[config.mk]
export PLATFORM = ihp-sg13g2
export DESIGN_NAME = led_flow_ctrl_flat
export DESIGN_NICKNAME = d
export VERILOG_FILES = /design/src/rtl/led_pkg.sv /design/src/rtl/led_flow_ctrl_if.sv /design/src/rtl/tick_gen.sv /design/src/rtl/led_flow_ctrl.sv /design/src/flat_wrapper.sv
export SDC_FILE = /design/constraint.sdc
export NUM_CORES = 1
export LEC_CHECK = 0
export ABC_AREA = 1
export BUFFER_PORTS_ARGS = -buffer_cell sg13g2_buf_2
export CAP_MARGIN = 40
export CORE_MARGIN = 25
export CORE_UTILIZATION = 46
export CTS_CLUSTER_DIAMETER = 60
export CTS_CLUSTER_SIZE = 6
export DETAILED_ROUTE_END_ITERATION = 7
export PLACE_DENSITY = 0.7
export SLEW_MARGIN = 20
export SYNTH_ARGS = -nofsm -noshare
export SYNTH_HDL_FRONTEND = slang
export SYNTH_HIERARCHICAL = 1
export SYNTH_SLANG_ARGS = --single-unit
[constraint.sdc]
create_clock -name sclk -period 2 [get_ports sclk]
set_input_delay 0.1 -clock sclk [delete_from_list [all_inputs] [get_ports sclk]]
set_output_delay 0.1 -clock sclk [all_outputs]
set_load 0.05 [all_outputs]
[src/rtl/led_pkg.sv]
// Shared encodings for the LED flow controller: pattern modes and ping-pong direction.
package led_pkg;

    typedef enum logic [1:0] {
        MODE_ROL  = 2'd0,
        MODE_ROR  = 2'd1,
        MODE_PING = 2'd2,
        MODE_FILL = 2'd3
    } mode_e;

    typedef enum logic {
        DIR_LEFT  = 1'b0,
        DIR_RIGHT = 1'b1
    } dir_e;

endpackage

[src/rtl/led_flow_ctrl_if.sv]
// Control/status bundle between a host and the LED flow controller.
interface led_flow_ctrl_if #(
    parameter int LED_NUM = 8
);
    logic [1:0]         mode;
    logic               mode_vld;
    logic               pause;
    logic [1:0]         speed;
    logic [LED_NUM-1:0] led;
    logic               step_pulse;
    logic [1:0]         mode_cur;

    modport master (
        output mode, mode_vld, pause, speed,
        input  led, step_pulse, mode_cur
    );

    modport slave (
        input  mode, mode_vld, pause, speed,
        output led, step_pulse, mode_cur
    );
endinterface

[src/rtl/tick_gen.sv]
// Prescaler: one-cycle tick every DELAY_STEP+1 enabled cycles; clr restarts the count.
module tick_gen #(
    parameter int DELAY_STEP = 49_999_999
) (
    input  logic sclk,
    input  logic s_rst_n,
    input  logic clr,
    input  logic en,
    output logic tick
);
    localparam int              CW   = (DELAY_STEP > 0) ? $clog2(DELAY_STEP + 1) : 1;
    localparam logic [CW-1:0]   TERM = CW'(DELAY_STEP);

    logic [CW-1:0] cnt_q, cnt_d;

    always_comb begin
        cnt_d = cnt_q;
        if (clr)
            cnt_d = '0;
        else if (en)
            cnt_d = (cnt_q == TERM) ? '0 : cnt_q + 1'b1;
    end

    always_ff @(posedge sclk or negedge s_rst_n) begin
        if (!s_rst_n) cnt_q <= '0;
        else          cnt_q <= cnt_d;
    end

    assign tick = en && (cnt_q == TERM);
endmodule

[src/rtl/led_flow_ctrl.sv]
// LED pattern sequencer: prescaled base ticks, speed divider, and one registered
// led/dir stage fed by a per-mode next-pattern case.
module led_flow_ctrl
    import led_pkg::*;
#(
    parameter int LED_NUM    = 8,
    parameter int DELAY_STEP = 49_999_999
) (
    input  logic           sclk,
    input  logic           s_rst_n,
    led_flow_ctrl_if.slave bus
);
    localparam logic [LED_NUM-1:0] LED_ONE = LED_NUM'(1);

    mode_e              mode_q, mode_d;
    dir_e               dir_q, dir_d;
    logic [LED_NUM-1:0] led_q, led_d;
    logic [1:0]         spd_q, spd_d;
    logic               pulse_q, pulse_d;
    logic               tick;
    logic               step;
    logic [LED_NUM-1:0] pat_led;
    dir_e               pat_dir;

    tick_gen #(.DELAY_STEP(DELAY_STEP)) u_tick (
        .sclk    (sclk),
        .s_rst_n (s_rst_n),
        .clr     (bus.mode_vld),
        .en      (~bus.pause),
        .tick    (tick)
    );

    // >= rather than == so a speed lowered below the running count steps on the next tick
    assign step = tick && !bus.mode_vld && (spd_q >= bus.speed);

    always_comb begin
        pat_led = led_q;
        pat_dir = dir_q;
        case (mode_q)
            MODE_ROL:  pat_led = {led_q[LED_NUM-2:0], led_q[LED_NUM-1]};
            MODE_ROR:  pat_led = {led_q[0], led_q[LED_NUM-1:1]};
            MODE_PING: begin
                if (dir_q == DIR_LEFT) begin
                    pat_led = led_q << 1;
                    pat_dir = pat_led[LED_NUM-1] ? DIR_RIGHT : DIR_LEFT;
                end else begin
                    pat_led = led_q >> 1;
                    pat_dir = pat_led[0] ? DIR_LEFT : DIR_RIGHT;
                end
            end
            MODE_FILL: pat_led = (&led_q) ? LED_ONE : {led_q[LED_NUM-2:0], 1'b1};
            default:   pat_led = led_q;
        endcase
    end

    always_comb begin
        mode_d  = mode_q;
        dir_d   = dir_q;
        led_d   = led_q;
        spd_d   = spd_q;
        pulse_d = step;
        if (bus.mode_vld) begin
            mode_d = mode_e'(bus.mode);
            dir_d  = DIR_LEFT;
            led_d  = LED_ONE;
            spd_d  = '0;
        end else if (tick) begin
            if (step) begin
                spd_d = '0;
                led_d = pat_led;
                dir_d = pat_dir;
            end else begin
                spd_d = spd_q + 2'd1;
            end
        end
    end

    always_ff @(posedge sclk or negedge s_rst_n) begin
        if (!s_rst_n) begin
            mode_q  <= MODE_ROL;
            dir_q   <= DIR_LEFT;
            led_q   <= LED_ONE;
            spd_q   <= '0;
            pulse_q <= 1'b0;
        end else begin
            mode_q  <= mode_d;
            dir_q   <= dir_d;
            led_q   <= led_d;
            spd_q   <= spd_d;
            pulse_q <= pulse_d;
        end
    end

    assign bus.led        = led_q;
    assign bus.step_pulse = pulse_q & ~bus.pause;
    assign bus.mode_cur   = mode_q;
endmodule

[src/flat_wrapper.sv]
// flat-port wrapper written by rule: the top's interface ports become plain ports
module led_flow_ctrl_flat import led_pkg::*;
#(
    parameter int LED_NUM    = 8,
    parameter int DELAY_STEP = 49_999_999
)
  (sclk, s_rst_n, bus_mode, bus_mode_vld, bus_pause, bus_speed, bus_led, bus_step_pulse, bus_mode_cur);
  led_flow_ctrl_if #(.LED_NUM(LED_NUM)) bus_i ();
  input  logic sclk;
  input  logic s_rst_n;
  input wire logic [$bits(bus_i.mode)-1:0] bus_mode;
  input wire logic [$bits(bus_i.mode_vld)-1:0] bus_mode_vld;
  input wire logic [$bits(bus_i.pause)-1:0] bus_pause;
  input wire logic [$bits(bus_i.speed)-1:0] bus_speed;
  output wire logic [$bits(bus_i.led)-1:0] bus_led;
  output wire logic [$bits(bus_i.step_pulse)-1:0] bus_step_pulse;
  output wire logic [$bits(bus_i.mode_cur)-1:0] bus_mode_cur;
  assign bus_i.mode = bus_mode;
  assign bus_i.mode_vld = bus_mode_vld;
  assign bus_i.pause = bus_pause;
  assign bus_i.speed = bus_speed;
  assign bus_led = bus_i.led;
  assign bus_step_pulse = bus_i.step_pulse;
  assign bus_mode_cur = bus_i.mode_cur;
  led_flow_ctrl #(.LED_NUM(LED_NUM), .DELAY_STEP(DELAY_STEP)) u_core (.sclk(sclk), .s_rst_n(s_rst_n), .bus(bus_i));
endmodule
* Word level (Yosys, flattened, before mapping) *
Index checks and enable logic that the tools add are counted.

cells by class
  $add $sub $neg = 2
  magnitude comparators = 1
  equality and inequality tests = 5
  multiplexer cells = 19
  bitwise logic cells = 2
  reduce and logical (&&, ||, !) cells = 11

operators with widths
  operator                 number
  $mux W26                 3
  $mux W8                  5
  $pmux W8 S4              1
  $add A26 B1 Y26 const B  1
  $eq A26 B26 Y1 const B   1
  $reduce_and A8 Y1        1
  $mux W1                  7
  $mux W2                  3
  $reduce_bool A2 Y1       3
  $eq A2 B2 Y1 const B     2
  $logic_and A1 B1 Y1      3
  $reduce_and A3 Y1        1
  $add A2 B1 Y2 const B    1
  $eq A2 B1 Y1 const B     1
  $ge A2 B2 Y1             1
  $logic_not A2 Y1         1
  $ne A2 B2 Y1 const B     1
  $reduce_and A2 Y1        1
  $and A1 B1 Y1            1
  $logic_not A1 Y1         1
  $not A1 Y1               1

word-level totals
  bits in registers = 40
  word-level logic and storage cells = 46

* Logic depth before layout (Yosys ltp) *
Gate-level depths: netlist of run 1.

  word-level depth = 7
  mapped depth = 14
  depth with buffers taken out = 14

* By module *
The synthesis of run 1 kept the hierarchy.

modules (own cells, without submodules)
  module         times used  cells each  area an instance (sq um)  sequential area each (sq um)
  tick_gen       1           178         2518.3                    1273.7
  led_flow_ctrl  1           103         1411.6                    685.8

* Worst setup path after synthesis of run 1 *
OpenSTA, ideal clock, no wires.

  path type = flip-flop to flip-flop
  from = register u_core.u_tick.cnt_q[21]
  to = register u_core.led_q[0], in the netlist u_core/bus.led[0]
  setup time = 0.131 ns
  data arrival time = 1.431 ns
  required time = 1.869 ns
  setup slack = 0.438 ns
  cell stages (with the launch flop) = 14
  cells stage by stage = dfrbpq_1 > inv_1 > nor3_1 > nand3_1 > nor2_1 > and2_1 > nand2_1 > nor2_1 > inv_2 > a21oi_1 > o21ai_1 > nor2_2 > nand3_1 > o21ai_1

between the ends
  cells in the longest elaborated chain, start to end = 6
  elaborated cells between the ends (all ways) = 7

ends and longest elaborated chain
  item                                 RTL line             source
  from (decl)                          tick_gen.sv:14       logic [CW-1:0] cnt_q, cnt_d;
  from (signal assigned)               tick_gen.sv:26       else cnt_q <= cnt_d;
  $eq A26 B26 Y1                       tick_gen.sv:29       assign tick = en && (cnt_q == TERM);
  $logic_and A1 B1 Y1                  tick_gen.sv:29
  via u_core.tick                      led_flow_ctrl.sv:20  logic tick;
  $logic_and A1 B1 Y1 (2 in series)    led_flow_ctrl.sv:34  assign step = tick && !bus.mode_vld && (spd_q >= bus.speed);
  via u_core.pulse_d                   led_flow_ctrl.sv:19  logic pulse_q, pulse_d;
  $reduce_bool A2 Y1 (no source line)  n/a
  $reduce_and A2 Y1 (no source line)   n/a
  to (signal assigned)                 led_flow_ctrl.sv:88  led_q <= led_d;
  to (decl)                            led_flow_ctrl.sv:17  logic [LED_NUM-1:0] led_q, led_d;

The timed path passes the listed nets, and every way through them passes these cells.
A chain may end at the register's enable or synchronous reset.

* Worst setup path in the final report of run 1 *
  from = register u_core.u_tick.cnt_q[21]
  to = register u_core.led_q[1], in the netlist u_core/bus.led[1]

The elaborated chain is that of the path after synthesis.

==> impl_metrics.py, run 1 <==
metrics = {
    "setup_path": {
        "reg2reg_to": "u_core/bus.led[1]$_DFFE_PN0P_",
        "timing.rr.start": "u_core/u_tick/cnt_q[21]$_DFFE_PN0P_",
        "required_ps": 2120,
        "reg2reg_depth": 14,
        "crit_path_end_kind": "flip-flop",
        "crit_arrival_ps": 1760,
        "start_kind": "flip-flop",
        "r2r_slack_ps": 350,
        "worstSetupPathType": "reg2reg",
        "cp_max_fo": 8,
    },
    "grt": {
        "grt_pass1_vias": 1892,
        "antenna_found_initial": 0,
        "grt_overflow": 0,
        "grt_start_max_net_pins": 9,
        "grt_first_pass_wirelength_mm": 10.9,
        "grt.total_usage_pct": 4.92,
    },
    "synthesis": {
        "synth_flop_cell": "dfrbpq_1",
        "synthTopCellsByArea": "dfrbpq_1 50%, nand2_1 13%, nor2_1 6.1%, nand3_1 5.3%, o21ai_1 4.8%",
        "synth.most_common_cell": "nand2_1",
        "ys_ff_latch": 40,
        "yosysUniqueCellTypes": 25,
        "postSynthNetCount": 289,
        "synth_area_sq_um": 3930,
        "synth_top_area_share_pct": 49.9,
        "ys_seq_area_share_pct": 49.9,
        "ys_top_cells_by_count": "69 x nand2_1, 40 x dfrbpq_1, 33 x nor2_1",
        "synth_top_area_cell": "dfrbpq_1",
        "syn_area_per_cell_sq_um": 14.0,
        "netlist_instances": 281,
        "synth_warnings": 5,
    },
    "pwr": {
        "p_clk_share_pct": 22.6,
        "p_switching_uw": 232,
        "swShare_pct": 15.4,
        "p_leak_nw": 265,
        "seqPwrFrac_pct": 72.7,
        "irDropWorstVdd_v": 0.00297,
        "p_int_mw": 1.27,
        "p_comb_share_pct": 4.6,
        "pwr_density_cell_nw_per_um2": 351,
    },
    "min_path": {
        "hp-start": "bus_mode[0]",
        "hold_path.class": "in2reg",
        "holdPathEnd": "u_core/bus.mode_cur[0]$_DFFE_PN0P_",
        "holdPathStages": 3,
    },
    "clock_network": {
        "clock_latency_ps": 230,
        "cts_max_level": 3,
        "cts-buffers-inserted": 9,
        "cts_tree": "built",
        "cts-root-buf": "buf_4",
        "cts.repair.resized": 0,
        "cts_setup_buffers": 0,
        "hold_buffers": 0,
        "cts.sinks": 40,
        "cts.path.max_buffers": 2,
        "clk_pin_slew_worst_paths_ps": 40,
    },
    "sta": {
        "tightestPinTransition_ps": 324,
        "hold_violations": 0,
        "max_freq_mhz": 607,
        "rsz0062_at_grt": "false",
        "finalCriticalPeriod_ps": 1650,
        "fin_setup_tns_ps": 0,
        "slew_violations": 0,
        "slew-limit-headroom_pct": 87.1,
        "min_period_over_period_pct": 82.3,
        "finalSetupViolCount": 0,
        "whs_ps": 30.7,
        "clock_skew_ps": 3.84,
        "fanout_violations": 0,
    },
    "routing": {
        "ant_nets": 0,
        "drc": 0,
        "drt_iter0_markers": 86,
        "vias": 1860,
        "wire_per_inst_um": 21.0,
        "first_pass_iters": 4,
        "wl_mm": 6.66,
        "vias_per_cell": 5.87,
    },
    "run": {
        "cap_violations": 0,
    },
    "placement": {
        "gp_congestion": 0.478,
        "dp_hpwl_mm": 4.99,
        "io_buffers": 18,
    },
    "status": {
        "status": "finished clean",
    },
    "die": {
        "well_tap_count": 0,
        "dieWidth_um": 142,
        "fp-row-count": 24,
        "io_pins": 19,
        "fp.dieArea_sq_um": 20300,
        "dieHeight_um": 142,
        "coreArea_sq_um": 8320,
        "initial_core_util_pct": 47.3,
    },
    "final_layout": {
        "synthToLayoutAreaGrowth_pct": 9.14,
        "nets": 327,
        "diodes": 0,
        "layout-drive-gt1-share_pct": 15.8,
    },
}
[cells in the final DEF, fill, tap and decap left out, drive strengths merged, types with 2 or more instances in the layout]
master,netlist,routed
nor2,37,37
a21oi,11,11
nor2b,10,10
nor3,12,12
buf,2,38
dfrbpq,40,40
inv,37,37
nand3,23,23
nand2,76,76
nand4,4,4
and2,2,2
o21ai,21,21
[worst max-delay path, cell delays in order, from the launching register on]
cell and delay (ps):
dfrbpq_1 190, inv_1 60, nor3_1 130, nand3_1 110
nor2_1 80, and2_1 110, nand2_1 60, nor2_1 150
inv_2 60, a21oi_1 70, o21ai_1 140, nor2_2 80
buf_1 170, nand2_1 90, nand2_1 40
[cell families (layout without fill, tap and decap cells)]
group                     after synthesis  after routing  share of synthesized area, %
DFF                                    40             40                          49.9
buffers and inverters                  39             75                          6.00
xor gates and xnor gates                1              1                         0.369
AOI/OAI and AO/OA                      34             34                          8.45
and+or+nand+nor                       167            167                          35.3
[sequential cells by signal, summed over array words and instances, names as in the netlist]
name                 cells
u_core/spd_q             2
u_core/bus.mode_cur      2
u_core/u_tick/cnt_q     26
u_core/dir_q             1
u_core/bus.led           8
u_core/pulse_q           1
[worst max-delay path by stage]
| stage | startpoint | end | cells past startpoint |
|---|---|---|---|
| floorplan | u_core/u_tick/cnt_q[21]$_DFFE_PN0P_ | u_core/bus.led[0]$_DFFE_PN1P_ | 13 |
| detailed placement | u_core/u_tick/cnt_q[21]$_DFFE_PN0P_ | u_core/bus.led[7]$_DFFE_PN0P_ | 14 |
| finish | u_core/u_tick/cnt_q[21]$_DFFE_PN0P_ | u_core/bus.led[1]$_DFFE_PN0P_ | 14 |
| global placement | u_core/u_tick/cnt_q[21]$_DFFE_PN0P_ | u_core/bus.led[3]$_DFFE_PN0P_ | 14 |
| global route | u_core/u_tick/cnt_q[12]$_DFFE_PN0P_ | u_core/bus.led[2]$_DFFE_PN0P_ | 13 |
| CTS | u_core/u_tick/cnt_q[21]$_DFFE_PN0P_ | u_core/bus.led[1]$_DFFE_PN0P_ | 14 |
[stage by stage]
stage	util, %	setup slack, ps	area (sq um)	instances	total power [mW]
3_5_place_dp	50.0	387	4160	308	1.18
2_1_floorplan	-	438	3930	281	1.14
4_1_cts	51.6	377	4290	317	1.51
3_3_place_gp	50.0	419	4160	308	1.18
5_1_grt	51.6	140	4290	317	1.56
6_report	51.6	353	4290	317	1.50
[area by class of cell]
type / instances / area, sq um
Clock buffer: 9 / 131
Inverter: 37 / 221
Sequential cell: 40 / 1960
Timing Repair Buffer: 29 / 243
Multi-Input combinational cell: 202 / 1730
Fill cell: 492 / 4030
[routing by layer]
metal | vias up | global-route usage [%] | wire (um)
Metal1 | 1007 | - | -
Metal2 | 823 | 11.5 | 3390
Metal3 | 28 | 8.50 | 3110
Metal4 | 2 | 0 | 135
Metal5 | - | 0 | 26
[power by group through the flow]
| stage | clock [mW] | combinational, mW | sequential [mW] |
|---|---|---|---|
| floorplan | 0 | 0.0318 | 1.11 |
| global placement | 0 | 0.0706 | 1.11 |
| detailed placement | 0 | 0.0700 | 1.11 |
| CTS | 0.350 | 0.0705 | 1.09 |
| global route | 0.385 | 0.0779 | 1.09 |
| finish | 0.341 | 0.0695 | 1.09 |
Power figures use the tool's default switching activity.
==> run 2, diff against run 1 <==
Clock period 2 ns to 1.57 ns, I/O delays scaled along.
==> run 2 against run 1 <==
Against the previous run: fmax rose by 13%; first-iteration DRC count rose by 92%; flip-flop and latch count did not move; count of clock-buffer cells in the layout did not move; die area did not move; via count rose by 3.9%; combinational power rose by 29%; sequential power rose by 28%; total power rose by 27%; non-clock buffer count rose by 9; largest cell class unchanged.
==> impl_metrics.py, run 2 (synthesis gave the netlist of run 1 again) <==
metrics = {
    "final_layout": {
        "fin_util_pct": 52.7,
        "largest_reg_flops": 26,
        "final_common_cell": "nand2_1",
        "synthToLayoutAreaGrowth_pct": 11.6,
        "diodes": 0,
        "largest_register": "u_core/u_tick/cnt_q",
        "layout-drive-gt1-share_pct": 17.8,
        "final_cell_mix": "69 x nand2_1, 39 x dfrbpq_1, 32 x nor2_1",
        "nets": 336,
    },
    "grt": {
        "antenna_found_initial": 0,
        "grt.total_usage_pct": 4.99,
        "grt_overflow": 0,
        "grt_pass1_vias": 1889,
        "grt_start_max_net_pins": 9,
        "grt_first_pass_wirelength_mm": 11.3,
    },
    "clock_network": {
        "hold_buffers": 0,
        "clock_latency_ps": 230,
        "cts_tree": "built",
        "cts-buffers-inserted": 9,
        "cts-root-buf": "buf_4",
        "clk_pin_slew_worst_paths_ps": 40,
        "cts_max_level": 3,
        "cts.path.max_buffers": 2,
        "cts.sinks": 40,
    },
    "die": {
        "initial_core_util_pct": 47.3,
        "dieHeight_um": 142,
        "io_pins": 19,
        "dieWidth_um": 142,
        "fp-row-count": 24,
        "coreArea_sq_um": 8320,
        "fp.dieArea_sq_um": 20300,
        "well_tap_count": 0,
    },
    "setup_path": {
        "timing.rr.start": "u_core/u_tick/cnt_q[0]$_DFFE_PN0P_",
        "crit_chain": "nand2_2 -> nor2_2 -> nand2_2 -> nor2_2 -> nand4_1 -> buf_4 -> nor3_2 -> nand3_1 -> nand3_1 -> nand2_1",
        "slowest_delay_ps": 210,
        "worstSetupPathType": "reg2reg",
        "cp_slowest_cell": "nor3_2",
        "start_kind": "flip-flop",
        "crit_buf_inv": 1,
        "reg2reg_to": "u_core/u_tick/cnt_q[22]$_DFFE_PN0P_",
        "crit_family": "simple AND/OR/NAND/NOR gates",
        "required_ps": 1670,
        "crit_path_end_kind": "flip-flop",
        "crit_arrival_ps": 1560,
        "reg2reg_depth": 10,
        "cp_max_fo": 7,
        "r2r_slack_ps": 110,
        "path_depth": 10,
    },
    "min_path": {
        "hold_path.class": "in2reg",
        "holdPathStages": 3,
        "holdPathEnd": "u_core/bus.mode_cur[1]$_DFFE_PN0P_",
        "hp-start": "bus_mode[1]",
    },
    "sta": {
        "clock_skew_ps": 5.07,
        "fanout_violations": 0,
        "finalCriticalPeriod_ps": 1460,
        "rsz0062_at_grt": "true",
        "max_freq_mhz": 686,
        "slew_violations": 0,
        "finalSetupViolCount": 0,
        "tightestPinTransition_ps": 254,
        "slew-limit-headroom_pct": 89.9,
        "whs_ps": 22.2,
        "min_period_over_period_pct": 92.8,
        "hold_violations": 0,
    },
    "routing": {
        "wire_per_inst_um": 21.4,
        "drc": 0,
        "wl_mm": 6.98,
        "vias": 1932,
        "drt_iter0_markers": 165,
        "first_pass_iters": 4,
        "vias_per_cell": 5.93,
        "ant_nets": 0,
    },
    "pwr": {
        "seqPwrFrac_pct": 73.0,
        "pwr_density_cell_nw_per_um2": 435,
        "p_switching_uw": 287,
        "p_leak_nw": 258,
        "p_int_mw": 1.62,
        "p_clk_share_pct": 22.3,
        "swShare_pct": 15.0,
        "irDropWorstVdd_v": 0.0273,
        "p_comb_share_pct": 4.7,
    },
    "status": {
        "status": "finished clean",
    },
    "placement": {
        "gp_congestion": 0.478,
        "io_buffers": 18,
        "dp_hpwl_mm": 5.35,
    },
    "run": {
        "cap_violations": 0,
    },
}
[run 2: worst max-delay path by stage]
stage	end	slack, ps	start
2_1_floorplan	u_core/bus.led[0]$_DFFE_PN1P_	8	u_core/u_tick/cnt_q[21]$_DFFE_PN0P_
3_3_place_gp	u_core/bus.led[4]$_DFFE_PN0P_	110	u_core/u_tick/cnt_q[21]$_DFFE_PN0P_
3_5_place_dp	u_core/u_tick/cnt_q[24]$_DFFE_PN0P_	50	u_core/u_tick/cnt_q[0]$_DFFE_PN0P_
4_1_cts	u_core/u_tick/cnt_q[24]$_DFFE_PN0P_	40	u_core/u_tick/cnt_q[0]$_DFFE_PN0P_
5_1_grt	u_core/bus.led[3]$_DFFE_PN0P_	-40	u_core/u_tick/cnt_q[14]$_DFFE_PN0P_
6_report	u_core/u_tick/cnt_q[22]$_DFFE_PN0P_	110	u_core/u_tick/cnt_q[0]$_DFFE_PN0P_
[run 2: area by class of cell]
class	instances	area [sq um]
Fill cell	502	3930
Sequential cell	40	1960
Multi-Input combinational cell	202	1750
Timing Repair Buffer	38	325
Inverter	37	223
Clock buffer	9	131
[run 2: per-stage QoR]
stage | TNS, ps | cells | instance area, sq um | worst slack, ps | power [mW]
2_1_floorplan | 0 | 281 | 3930 | 8.05 | 1.46
3_3_place_gp | 0 | 313 | 4190 | 105 | 1.50
3_5_place_dp | 0 | 313 | 4190 | 53.5 | 1.50
4_1_cts | 0 | 322 | 4330 | 41.8 | 1.92
5_1_grt | -320 | 326 | 4390 | -43.6 | 1.97
6_report | 0 | 326 | 4390 | 113 | 1.91
[run 2: power by group through the flow]
stage | clock network, mW | logic [mW] | registers (mW)
after floorplan | 0 | 0.0405 | 1.42
after CTS | 0.440 | 0.0908 | 1.39
after global placement | 0 | 0.0902 | 1.41
final | 0.426 | 0.0895 | 1.39
after global routing | 0.476 | 0.101 | 1.39
after detailed placement | 0 | 0.0900 | 1.41
[run 2: worst register-to-register path: cells and delay by family (launching register included)]
family	cells	stage delay, ps
buf+inv	1	120
simple gates	9	1000
flops	1	200
[run 2: repair_timing]
item / in CTS / in global routing
setup endpoints to repair: 0 / 18
setup buffers: 0 / 4
resized for setup: 0 / 8
[run 2: layer usage]
layer / GRT usage, % / routed length (um) / vias to the layer above / part of all wire [%]
Metal3: 8.13 / 3150 / 50 / 45
Metal4: 0.0699 / 310 / 0 / 4.4
Metal2: 12.2 / 3520 / 852 / 50
Metal5: 0 / 0 / - / 0
Metal1: - / - / 1030 / -
==> run 3, diff against run 2 <==
Settings changed: PLACE_DENSITY 0.7 to 0.63.
==> run 3 against run 2 <==
Against the previous run: cell count increased by 0.92%; non-clock buffer count up 3; worst hold slack improved by 1.1 ps; clock power is essentially flat; clock skew hardly changed; critical path depth up 4; count of clock-buffer cells in the layout did not move; fmax up 2.6%; die area did not move.
==> impl_metrics.py, run 3 (synthesis gave the netlist of run 1 again) <==
metrics = {
    "die": {
        "coreArea_sq_um": 8320,
        "dieWidth_um": 142,
        "well_tap_count": 0,
        "fp-row-count": 24,
        "dieHeight_um": 142,
        "fp.dieArea_sq_um": 20300,
        "initial_core_util_pct": 47.3,
        "io_pins": 19,
    },
    "sta": {
        "slew-limit-headroom_pct": 89.7,
        "tightestPinTransition_ps": 258,
        "rsz0062_at_grt": "false",
        "finalCriticalPeriod_ps": 1420,
        "min_period_over_period_pct": 90.5,
        "slew_violations": 0,
        "max_freq_mhz": 704,
        "hold_violations": 0,
        "clock_skew_ps": 4.81,
        "finalSetupViolCount": 0,
        "fin_setup_tns_ps": 0,
        "fanout_violations": 0,
    },
    "routing": {
        "drc": 0,
        "metal2Wirelength_mm": 3.70,
        "vias_per_cell": 5.77,
        "wl_metal4_um": 155,
        "first_pass_iters": 4,
        "vias": 1899,
        "wl_metal3_mm": 3.08,
        "wire_per_inst_um": 21.1,
        "drt_iter0_markers": 161,
        "wl_mm": 6.93,
        "ant_nets": 0,
    },
    "setup_path": {
        "start_kind": "flip-flop",
        "cp_slowest_cell": "dfrbpq_1",
        "slowest_delay_ps": 200,
        "timing.rr.start": "u_core/u_tick/cnt_q[21]$_DFFE_PN0P_",
        "crit_arrival_ps": 1530,
        "reg2reg_to": "u_core/bus.led[5]$_DFFE_PN0P_",
        "required_ps": 1680,
        "endpoint": "u_core/bus.led[5]$_DFFE_PN0P_",
        "crit_path_end_kind": "flip-flop",
        "cp_common_cell": "nand2_1",
        "crit_start": "u_core/u_tick/cnt_q[21]$_DFFE_PN0P_",
        "worstSetupPathType": "reg2reg",
        "r2r_slack_ps": 150,
        "cp_max_fo": 4,
        "reg2reg_depth": 14,
        "crit_chain": "inv_1 -> nor3_2 -> nand3_1 -> nor2_1 -> and2_1 -> nand2_1 -> nor2_2 -> inv_2 -> a21oi_1 -> o21ai_1 -> nor2_2 -> buf_1 -> nand2_1 -> nand2_1",
    },
    "pwr": {
        "power_mw": 1.91,
        "p_leak_nw": 257,
        "pwr_density_cell_nw_per_um2": 432,
        "irDropWorstVdd_v": 0.00883,
    },
    "final_layout": {
        "multi_input_area_sq_um": 1760,
        "fin_area_sq_um": 4430,
        "final_common_cell": "nand2_1",
        "nFillCells": 499,
        "diodes": 0,
        "largest_reg_flops": 26,
        "largest_register": "u_core/u_tick/cnt_q",
        "final_cells": 329,
        "seqCellArea_sq_um": 1960,
        "synthToLayoutAreaGrowth_pct": 12.8,
        "nets": 339,
        "fin_util_pct": 53.3,
        "final_cell_mix": "69 x nand2_1, 40 x dfrbpq_1, 32 x inv_1, 32 x nor2_1, 23 x nand3_1",
        "layout-drive-gt1-share_pct": 17.9,
    },
    "clock_network": {
        "clock_latency_ps": 220,
        "cts.sinks": 40,
        "cts.path.max_buffers": 2,
        "cts-root-buf": "buf_4",
        "cts_tree": "built",
        "cts_max_level": 3,
        "clk_pin_slew_worst_paths_ps": 40,
        "cts-buffers-inserted": 9,
    },
    "run": {
        "cap_violations": 0,
    },
    "grt": {
        "antenna_found_initial": 0,
        "grt_overflow": 0,
        "grt_first_pass_wirelength_mm": 11.5,
        "grt_start_max_net_pins": 9,
        "grt_pass1_vias": 1914,
        "grt.total_usage_pct": 5.09,
    },
    "placement": {
        "io_buffers": 18,
        "gp_congestion": 0.470,
        "dpl.cell_count": 313,
        "dp_hpwl_mm": 5.24,
        "place_area_sq_um": 4200,
    },
    "status": {
        "status": "finished clean",
    },
    "min_path": {
        "hold_path.class": "in2reg",
    },
}
## run 3: changes by cell type in the layout (fill, tap and decap cells not counted), sizes merged
cell	delta
dlygate4sd3	+1
buf	+2
## run 3: repair_timing
| action | in CTS | in global routing |
|---|---|---|
| hold buffers | 0 | 1 |
| endpoints found under the hold margin | 0 | 1 |
| gates resized for setup | 0 | 4 |
| setup buffers | 0 | 6 |
| endpoints found under the setup margin | 0 | 16 |
## run 3: routing by layer
| metal | up-vias | part of all wire [%] | global-route usage, % |
|---|---|---|---|
| Metal1 | 1028 | - | - |
| Metal2 | 836 | 53 | 12.9 |
| Metal3 | 35 | 44 | 7.98 |
| Metal4 | 0 | 2.2 | 0 |
| Metal5 | - | 0 | 0 |
## run 3: worst min-delay path by stage
| stage | startpoint | end | slack [ps] | cells after the start |
|---|---|---|---|---|
| floorplan | bus_mode_vld | u_core/bus.mode_cur[0]$_DFFE_PN0P_ | 160 | 1 |
| global placement | bus_mode[1] | u_core/bus.mode_cur[1]$_DFFE_PN0P_ | 240 | 3 |
| detailed placement | bus_mode[0] | u_core/bus.mode_cur[0]$_DFFE_PN0P_ | 250 | 3 |
| CTS | bus_mode[0] | u_core/bus.mode_cur[0]$_DFFE_PN0P_ | 10 | 3 |
| global route | bus_mode[1] | u_core/bus.mode_cur[1]$_DFFE_PN0P_ | 10 | 3 |
| finish | bus_mode[1] | u_core/bus.mode_cur[1]$_DFFE_PN0P_ | 20 | 3 |
## run 3: layout make-up
class                      count  area share, %
timing repair buffer          41           8.18
inverter                      37           4.99
clock buffer                   9           2.95
sequential                    40           44.2
multi-input combinational    202           39.7
## run 3: stage by stage
step / hold WS [ps] / worst slack, ps
2_1_floorplan: 159 / 8.05
3_3_place_gp: 243 / 128
3_5_place_dp: 252 / 102
4_1_cts: 12.8 / 73.5
5_1_grt: 9.70 / 13.2
6_report: 23.4 / 150
## run 3: worst max-delay path: cells and delay by family (launching register included)
family	cells	cell delay [ps]
and+or+nand+nor	9	750
buffers and inverters	3	220
DFF	1	200
AOI/OAI and AO/OA	2	140
## run 3: power by group
group          total [mW]  internal (mW)  switching, mW
clock               0.428          0.210          0.218
sequential           1.39           1.39        0.00681
combinational      0.0919         0.0263         0.0655
total                1.91           1.62          0.290
